### src/rtl/rr_arb_pkg.sv
// Shared widths, request field offsets and the response-pipe entry type for the
// round-robin bank arbiter.
package rr_arb_pkg;

  localparam int VALID_BIT = 0;
  localparam int WR_BIT    = 1;
  localparam int MAX_ID_W  = 8;

  typedef struct packed {
    logic                valid;
    logic [MAX_ID_W-1:0] id;
  } pipe_entry_t;

  function automatic int num_bank_bits(input int nbanks);
    return (nbanks > 1) ? $clog2(nbanks) : 0;
  endfunction

  function automatic int req_width(input int aw, input int vw);
    return aw + vw + 2;
  endfunction

  function automatic int plm_input_width(input int aw, input int nbanks, input int vw);
    return aw - num_bank_bits(nbanks) + vw + 1;
  endfunction

endpackage

### src/rtl/rr_bank_arbiter_if.sv
// Consumer and PLM-facing bundle of the bank arbiter; grant_count exists only
// when RR_ARB_STATS_EN is defined.
interface rr_bank_arbiter_if
  import rr_arb_pkg::*;
#(
  parameter int ADDR_WIDTH  = 4,
  parameter int VALUE_WIDTH = 8,
  parameter int NCONSUMERS  = 4,
  parameter int NBANKS      = 2,
  parameter int NPORTS      = 1
);
  localparam int REQ_W    = req_width(ADDR_WIDTH, VALUE_WIDTH);
  localparam int PIN_W    = plm_input_width(ADDR_WIDTH, NBANKS, VALUE_WIDTH);
  localparam int NKERNELS = NBANKS * NPORTS;

  // Handshake: a consumer holds requests[c] (valid=1) until grants[c] is high;
  // the request is consumed in that same cycle.
  logic [REQ_W-1:0]       requests       [NCONSUMERS];
  logic [NCONSUMERS-1:0]  grants;
  logic [NKERNELS-1:0]    plm_en;
  logic [PIN_W-1:0]       plm_inputs     [NKERNELS];
  logic [VALUE_WIDTH-1:0] plm_outputs    [NKERNELS];
  logic [VALUE_WIDTH-1:0] responses      [NCONSUMERS];
  logic [NCONSUMERS-1:0]  response_valid;
`ifdef RR_ARB_STATS_EN
  logic [15:0]            grant_count    [NKERNELS];

  modport slave  (input  requests, plm_outputs,
                  output grants, plm_en, plm_inputs, responses, response_valid, grant_count);
  modport master (output requests, plm_outputs,
                  input  grants, plm_en, plm_inputs, responses, response_valid, grant_count);
`else
  modport slave  (input  requests, plm_outputs,
                  output grants, plm_en, plm_inputs, responses, response_valid);
  modport master (output requests, plm_outputs,
                  input  grants, plm_en, plm_inputs, responses, response_valid);
`endif

endinterface

### src/rtl/rr_pick.sv
// Rotating-priority find-first: first set bit of elig at or after pivot, mod N.
module rr_pick #(
  parameter int N = 4
) (
  input  logic [N-1:0]         elig,
  input  logic [$clog2(N)-1:0] pivot,
  output logic [$clog2(N)-1:0] win,
  output logic                 found
);
  localparam int IW = $clog2(N);
  localparam logic [IW:0] N_EXT = (IW+1)'(N);

  logic [IW:0] idx;

  // One extra bit holds pivot+i before the explicit wrap, so non-power-of-2 N works.
  always_comb begin
    found = 1'b0;
    win   = '0;
    idx   = '0;
    for (int i = 0; i < N; i++) begin
      idx = {1'b0, pivot} + (IW+1)'(i);
      if (idx >= N_EXT) idx = idx - N_EXT;
      if (!found && elig[idx[IW-1:0]]) begin
        found = 1'b1;
        win   = idx[IW-1:0];
      end
    end
  end

endmodule

### src/rtl/rr_bank_arbiter.sv
// Round-robin arbiter from NCONSUMERS request streams onto NBANKS x NPORTS PLM
// ports, with read-data return. Optional grant counters: RR_ARB_STATS_EN.
module rr_bank_arbiter
  import rr_arb_pkg::*;
#(
  parameter int ADDR_WIDTH  = 4,
  parameter int VALUE_WIDTH = 8,
  parameter int NCONSUMERS  = 4,
  parameter int NBANKS      = 2,
  parameter int NPORTS      = 1,
  parameter int PLM_LATENCY = 1
) (
  input logic              clk,
  input logic              reset_n,
  rr_bank_arbiter_if.slave bus
);
  localparam int NKERNELS = NBANKS * NPORTS;
  localparam int NBB      = num_bank_bits(NBANKS);
  localparam int BW       = (NBB > 0) ? NBB : 1;
  localparam int IW       = $clog2(NCONSUMERS);
  localparam int REQ_W    = req_width(ADDR_WIDTH, VALUE_WIDTH);
  localparam int PIN_W    = plm_input_width(ADDR_WIDTH, NBANKS, VALUE_WIDTH);

  logic [NCONSUMERS-1:0] req_valid, req_wr;
  logic [BW-1:0]         req_bank [NCONSUMERS];
  logic [PIN_W-1:0]      req_pin  [NCONSUMERS];

  // {local_addr, value, wr} sits contiguously just below the bank bits.
  always_comb begin
    for (int c = 0; c < NCONSUMERS; c++) begin
      req_valid[c] = bus.requests[c][VALID_BIT];
      req_wr[c]    = bus.requests[c][WR_BIT];
      req_pin[c]   = bus.requests[c][PIN_W:1];
      req_bank[c]  = (NBANKS > 1) ? bus.requests[c][REQ_W-1 -: BW] : '0;
    end
  end

  logic [NKERNELS-1:0][NCONSUMERS-1:0] gvec_all;
  logic [NKERNELS-1:0]                 exit_v;
  logic [NKERNELS-1:0][MAX_ID_W-1:0]   exit_id;

  for (genvar k = 0; k < NKERNELS; k++) begin : g_kern
    localparam int B = k / NPORTS;
    localparam int P = k % NPORTS;
    localparam logic [IW-1:0] PIVOT_RST = IW'((B + P * (NCONSUMERS / NPORTS)) % NCONSUMERS);

    logic [NCONSUMERS-1:0] match, taken, elig, gvec;
    logic [IW-1:0]         win, pivot_q, pivot_d;
    logic                  found, found_g;
    logic [PIN_W-1:0]      pin;
    pipe_entry_t           pipe_q [PLM_LATENCY];
    pipe_entry_t           pipe_d [PLM_LATENCY];

    always_comb begin
      for (int c = 0; c < NCONSUMERS; c++)
        match[c] = req_valid[c] && (req_bank[c] == BW'(B));
    end

    // Lower-numbered ports of the same bank claim consumers first.
    if (P == 0) begin : g_first
      assign taken = '0;
    end else begin : g_chain
      assign taken = g_kern[k-1].taken | g_kern[k-1].gvec;
    end

    assign elig = match & ~taken;

    rr_pick #(.N(NCONSUMERS)) u_pick (
      .elig  (elig),
      .pivot (pivot_q),
      .win   (win),
      .found (found)
    );

    assign found_g     = found & reset_n;
    assign gvec        = found_g ? (NCONSUMERS'(1) << win) : '0;
    assign gvec_all[k] = gvec;

    always_comb begin
      pin     = '0;
      pivot_d = pivot_q;
      if (found_g) begin
        pin     = req_pin[win];
        pivot_d = (win == IW'(NCONSUMERS - 1)) ? '0 : win + IW'(1);
      end
    end

    assign bus.plm_en[k]     = found_g;
    assign bus.plm_inputs[k] = pin;

    always_comb begin
      pipe_d[0].valid = found_g && !req_wr[win];
      pipe_d[0].id    = MAX_ID_W'(win);
      for (int i = 1; i < PLM_LATENCY; i++) pipe_d[i] = pipe_q[i-1];
    end

    always_ff @(posedge clk or negedge reset_n) begin
      if (!reset_n) begin
        pivot_q <= PIVOT_RST;
        for (int i = 0; i < PLM_LATENCY; i++) pipe_q[i] <= '0;
      end else begin
        pivot_q <= pivot_d;
        for (int i = 0; i < PLM_LATENCY; i++) pipe_q[i] <= pipe_d[i];
      end
    end

    assign exit_v[k]  = pipe_q[PLM_LATENCY-1].valid;
    assign exit_id[k] = pipe_q[PLM_LATENCY-1].id;

`ifdef RR_ARB_STATS_EN
    logic [15:0] cnt_q, cnt_d;

    always_comb cnt_d = (found_g && cnt_q != 16'hFFFF) ? cnt_q + 16'd1 : cnt_q;

    always_ff @(posedge clk or negedge reset_n) begin
      if (!reset_n) cnt_q <= '0;
      else          cnt_q <= cnt_d;
    end

    assign bus.grant_count[k] = cnt_q;
`endif
  end

  logic [NCONSUMERS-1:0] grants_c;

  always_comb begin
    grants_c = '0;
    for (int k = 0; k < NKERNELS; k++) grants_c = grants_c | gvec_all[k];
  end

  assign bus.grants = grants_c;

  logic [VALUE_WIDTH-1:0] responses_q [NCONSUMERS];
  logic [VALUE_WIDTH-1:0] responses_d [NCONSUMERS];
  logic [NCONSUMERS-1:0]  resp_valid_q, resp_valid_d;

  // Port priority guarantees distinct consumers across kernels on any one cycle.
  always_comb begin
    responses_d  = responses_q;
    resp_valid_d = '0;
    for (int k = 0; k < NKERNELS; k++) begin
      for (int c = 0; c < NCONSUMERS; c++) begin
        if (exit_v[k] && exit_id[k] == MAX_ID_W'(c)) begin
          responses_d[c]  = bus.plm_outputs[k];
          resp_valid_d[c] = 1'b1;
        end
      end
    end
  end

  always_ff @(posedge clk or negedge reset_n) begin
    if (!reset_n) begin
      resp_valid_q <= '0;
      for (int c = 0; c < NCONSUMERS; c++) responses_q[c] <= '0;
    end else begin
      resp_valid_q <= resp_valid_d;
      for (int c = 0; c < NCONSUMERS; c++) responses_q[c] <= responses_d[c];
    end
  end

  assign bus.responses      = responses_q;
  assign bus.response_valid = resp_valid_q;

endmodule

### src/flat_wrapper.sv
// flat-port wrapper written by rule: the top's interface ports become plain ports
module rr_bank_arbiter_flat import rr_arb_pkg::*;
#(
  parameter int ADDR_WIDTH  = 4,
  parameter int VALUE_WIDTH = 8,
  parameter int NCONSUMERS  = 4,
  parameter int NBANKS      = 2,
  parameter int NPORTS      = 1,
  parameter int PLM_LATENCY = 1
)
  (clk, reset_n, bus_requests, bus_plm_outputs, bus_grants, bus_plm_en, bus_plm_inputs, bus_responses, bus_response_valid);
  rr_bank_arbiter_if #(.ADDR_WIDTH(ADDR_WIDTH), .VALUE_WIDTH(VALUE_WIDTH), .NCONSUMERS(NCONSUMERS), .NBANKS(NBANKS), .NPORTS(NPORTS)) bus_i ();
  input logic clk;
  input logic reset_n;
  input wire logic [$bits(bus_i.requests)-1:0] bus_requests;
  input wire logic [$bits(bus_i.plm_outputs)-1:0] bus_plm_outputs;
  output wire logic [$bits(bus_i.grants)-1:0] bus_grants;
  output wire logic [$bits(bus_i.plm_en)-1:0] bus_plm_en;
  output wire logic [$bits(bus_i.plm_inputs)-1:0] bus_plm_inputs;
  output wire logic [$bits(bus_i.responses)-1:0] bus_responses;
  output wire logic [$bits(bus_i.response_valid)-1:0] bus_response_valid;
  assign bus_i.requests = {>>{bus_requests}};
  assign bus_i.plm_outputs = {>>{bus_plm_outputs}};
  assign bus_grants = bus_i.grants;
  assign bus_plm_en = bus_i.plm_en;
  assign bus_plm_inputs = {>>{bus_i.plm_inputs}};
  assign bus_responses = {>>{bus_i.responses}};
  assign bus_response_valid = bus_i.response_valid;
  rr_bank_arbiter #(.ADDR_WIDTH(ADDR_WIDTH), .VALUE_WIDTH(VALUE_WIDTH), .NCONSUMERS(NCONSUMERS), .NBANKS(NBANKS), .NPORTS(NPORTS), .PLM_LATENCY(PLM_LATENCY)) u_core (.clk(clk), .reset_n(reset_n), .bus(bus_i));
endmodule
### config.mk
export PLATFORM = ihp-sg13g2
export DESIGN_NAME = rr_bank_arbiter_flat
export DESIGN_NICKNAME = d
export VERILOG_FILES = /design/src/rtl/rr_arb_pkg.sv /design/src/rtl/rr_bank_arbiter_if.sv /design/src/rtl/rr_pick.sv /design/src/rtl/rr_bank_arbiter.sv /design/src/flat_wrapper.sv
export SDC_FILE = /design/constraint.sdc
export NUM_CORES = 1
export LEC_CHECK = 0
export BUFFER_PORTS_ARGS = -buffer_cell sg13g2_buf_4
export CORE_MARGIN = 35
export CORE_UTILIZATION = 51
export CTS_BUF_LIST = sg13g2_buf_4 sg13g2_buf_8 sg13g2_buf_16
export DETAILED_ROUTE_END_ITERATION = 6
export PLACE_DENSITY = 0.93
export SLEW_MARGIN = 25
export SYNTH_ARGS = -nofsm -noshare
export SYNTH_HDL_FRONTEND = slang
export SYNTH_HIERARCHICAL = 1
export SYNTH_SLANG_ARGS = --single-unit
### constraint.sdc
create_clock -name clk -period 1.35 [get_ports clk]
set_input_delay 0.0675 -clock clk [delete_from_list [all_inputs] [get_ports clk]]
set_output_delay 0.0675 -clock clk [all_outputs]
set_load 0.05 [all_outputs]
==> impl_metrics.csv <==
group,metric,value,unit
run_status,outcome,"complete, but fails checks",
run_status,failed_checks,"negative setup slack",
route,wl,21100,um
floorplan,start_util,53.2,%
finish,final_cell_area,0.00851,mm^2
timing,tightest_slew,0.434,ns
timing,fmax,0.649,GHz
setup_path,cp-start-kind,"register",
timing,skew,0.00744,ns
route,wl_metal4,2310,um
timing,report.final.setup_viol,28,
setup_path,criticalPathCategory,"register to output pin",
finish,drive_above_1_share,43.1,%
timing,rsz0062_at_grt,"yes",
route,routed-wl-metal3,7830,um
timing,hold_violations,0,
clock_network,numCtsBuffers,9,
pwr,p_per_area,779,mW/mm^2
timing,finalCritPeriodShare,114,%
job,max_cap_violations,0,
timing,slew_violations,0,
route,drt-initial-drc-count,331,
setup_path,cp.arrival,1.47,ns
logic_synthesis,yosys.area.top_type,"dfrbpq_1",
timing,worst_slack,-0.191,ns
logic_synthesis,syn_nets,373,
logic_synthesis,ys_top_cells_by_count,"46 x dfrbpq_1, 36 x nor2b_1, 35 x mux2_1",
clock_network,clk_latency,0.23,ns
timing,fin_setup_tns,-3.80,ns
global_routing,grt_pass1_vias,3185,
min_path,hp-class,"primary input to register",
route,wl_metal2,11000,um
global_routing,grt_pass1_wl,27600,um
route,viasPerCell,7.25,
logic_synthesis,ys_ff_latch,46,
global_routing,grt_max_degree,9,
logic_synthesis,netlist_instances,299,
floorplan,dieArea,0.0311,mm^2
finish,diodes,0,
logic_synthesis,yosysWarnings,6,
clock_network,numClockSinks,46,
floorplan,die_x,176,um
logic_synthesis,synth_area_leaders,"dfrbpq_1 39%, mux4_1 16%, mux2_1 11%",
global_routing,grt.overflow.total,0,
global_routing,antenna_found_initial,0,
floorplan,io_pins,140,
pwr,power_leakage,0.247,uW
floorplan,taps,0,
placed_design,placed_area,0.00779,mm^2
floorplan,fp.coreArea,0.0108,mm^2
route,routedWlPerCell,44.0,um
setup_path,worst_path_largest_cell_delay,0.22,ns
logic_synthesis,dominantRegCellSynth,"dfrbpq_1",
clock_network,clockBufferDepth,2,
logic_synthesis,synth_cell_types,30,
setup_path,crit_required,1.28,ns
setup_path,crit_chain,"mux2_1 -> a221oi_1 -> buf_4 -> buf_2 -> nor2_1 -> a21o_1 -> buf_8",
timing,drv_fanout,0,
route,drt_first_pass_iters,5,
placed_design,gp_congestion,0.618,
placed_design,io_buffers,139,
timing,period_needed,1.54,ns
route,ant_nets,0,
logic_synthesis,yosysMostFrequentCell,"dfrbpq_1",
logic_synthesis,synth_top_area_share,39.1,%
clock_network,cts_tree,"done",
setup_path,cp_max_fo,7,
floorplan,die_h,176,um
clock_network,htreeDepth,3,
global_routing,track_usage,8.25,%
clock_network,clk_pin_slew,0.05,ns
finish,final_nets,554,
logic_synthesis,avgSynthCellArea,19.3,um^2
pwr,vdd_drop_max,8330,uV
route,drc,0,
clock_network,holdBufCountCts,0,
clock_network,cts_root_buf,"buf_4",
logic_synthesis,syn_area,0.00576,mm^2
placed_design,hpwl,15400,um
timing,slew_headroom,82.7,%
finish,areaGrowthSynthToFinish,47.8,%
setup_path,slowest_stage,"dfrbpq_2",
setup_path,cp-end-kind,"output pin",
logic_synthesis,ys_seq_area_share,39.1,%
route,via_count,3480,
floorplan,rows,27,
## cells in the final DEF, fill, tap and decap left out
master    synthesis  final
a21o_1            3      3
a21oi_1          16     13
a21oi_2           0      3
a221oi_1          2      2
a22oi_1          24     24
and2_1            7      7
and3_1            2      2
buf_1             6     34
buf_16            2      2
buf_2             6     10
buf_4             5    125
buf_8             7     34
dfrbpq_1         46     44
dfrbpq_2          0      2
inv_1            20     21
inv_2             0      1
mux2_1           35     35
mux4_1           24     24
nand2_1          15     14
nand2_2           1      2
nand2b_1          6      6
nand3_1           1      1
nand3b_1          2      2
nand4_1           2      2
nor2_1            5      3
nor2_2            1      3
nor2b_1          36     15
nor2b_2           2     23
nor3_1            4      2
nor3_2            0      2
o21ai_1          13     13
or2_1             2      2
or4_1             2      2
xnor2_1           2      2
## kinds of logic (layout without fill, tap and decap cells)
kind of cell              Yosys count  count (layout)  synth area share, %
muxes                              59              59                 26.9
and+or+nand+nor                    88              88                 13.9
xor gates and xnor gates            2               2                0.504
AOI/OAI and AO/OA                  58              58                 10.3
buffers and inverters              46             227                 9.29
DFF                                46              46                 39.1
## stage by stage
stage,util (%),cells,hold WS (ns),setup WS [ns],total power (uW)
5_1_grt,78.6,480,0.0129,-0.254,6860
2_1_floorplan,-,299,0.165,0.0502,4670
6_report,78.6,480,0.0318,-0.191,6640
4_1_cts,77.1,476,0.0240,-0.0852,6530
3_3_place_gp,72.0,457,0.270,0.0557,5730
3_5_place_dp,72.0,457,0.270,-0.0377,5820
## worst paths after layout
kind                                        startpoint                       end  slack, ns  cells after the start
max reg2reg                u_core/g_kern[1].pivot_q[1]          u_core/exit_v[1]       0.02                      7
max                        u_core/g_kern[0].pivot_q[1]             bus_grants[2]      -0.19                      7
min reg2reg                    u_core/bus.responses[4]   u_core/bus.responses[4]       0.30                      2
max in group asynchronous                      reset_n  u_core/bus.responses[17]       0.65                      4
min in group asynchronous                      reset_n  u_core/bus.responses[21]       0.05                      1
min                                 bus_plm_outputs[1]   u_core/bus.responses[9]       0.03                      2
## timing repair
action                     4_1_cts  5_1_grt
setup endpoints to repair       28       28
resized for setup               54       16
setup buffers                    8        4
pin swaps                        7        2
## layout make-up
class,count,area [um^2]
Inverter,20,111
Sequential cell,46,2260
Timing Repair Buffer,196,2910
Clock inverter,2,10.9
Clock buffer,9,131
Multi-Input combinational cell,207,3090
Fill cell,379,2310
## where the power goes
part / switching [uW] / internal (uW) / total [uW]
Combinational: 1770 / 1520 / 3290
Sequential: 235 / 2550 / 2790
Clock: 305 / 250 / 555
## worst max-delay path, delay by kind of cell (launching register included)
| kind | cells | cell delay [ns] |
|---|---|---|
| AO/OA/AOI/OAI | 2 | 0.34 |
| flip-flops | 1 | 0.22 |
| multiplexers | 1 | 0.17 |
| AND/OR/NAND/NOR | 1 | 0.08 |
| buffers and inverters | 3 | 0.43 |
## registers in the layout (all words and copies together), names as in the netlist
| signal | flops |
|---|---|
| u_core/exit_v | 2 |
| u_core/bus.responses | 32 |
| u_core/g_kern.pivot_q | 4 |
| u_core/bus.response_valid | 4 |
| u_core/exit_id | 4 |
## metal layers
layer | vias up | GRT usage [%] | part of all wire [%]
Metal4 | 4 | 0.830 | 11
Metal5 | - | 0 | 0.038
Metal1 | 1514 | - | -
Metal2 | 1680 | 22.3 | 52
Metal3 | 282 | 11.1 | 37
Power figures use the tool's default switching activity.
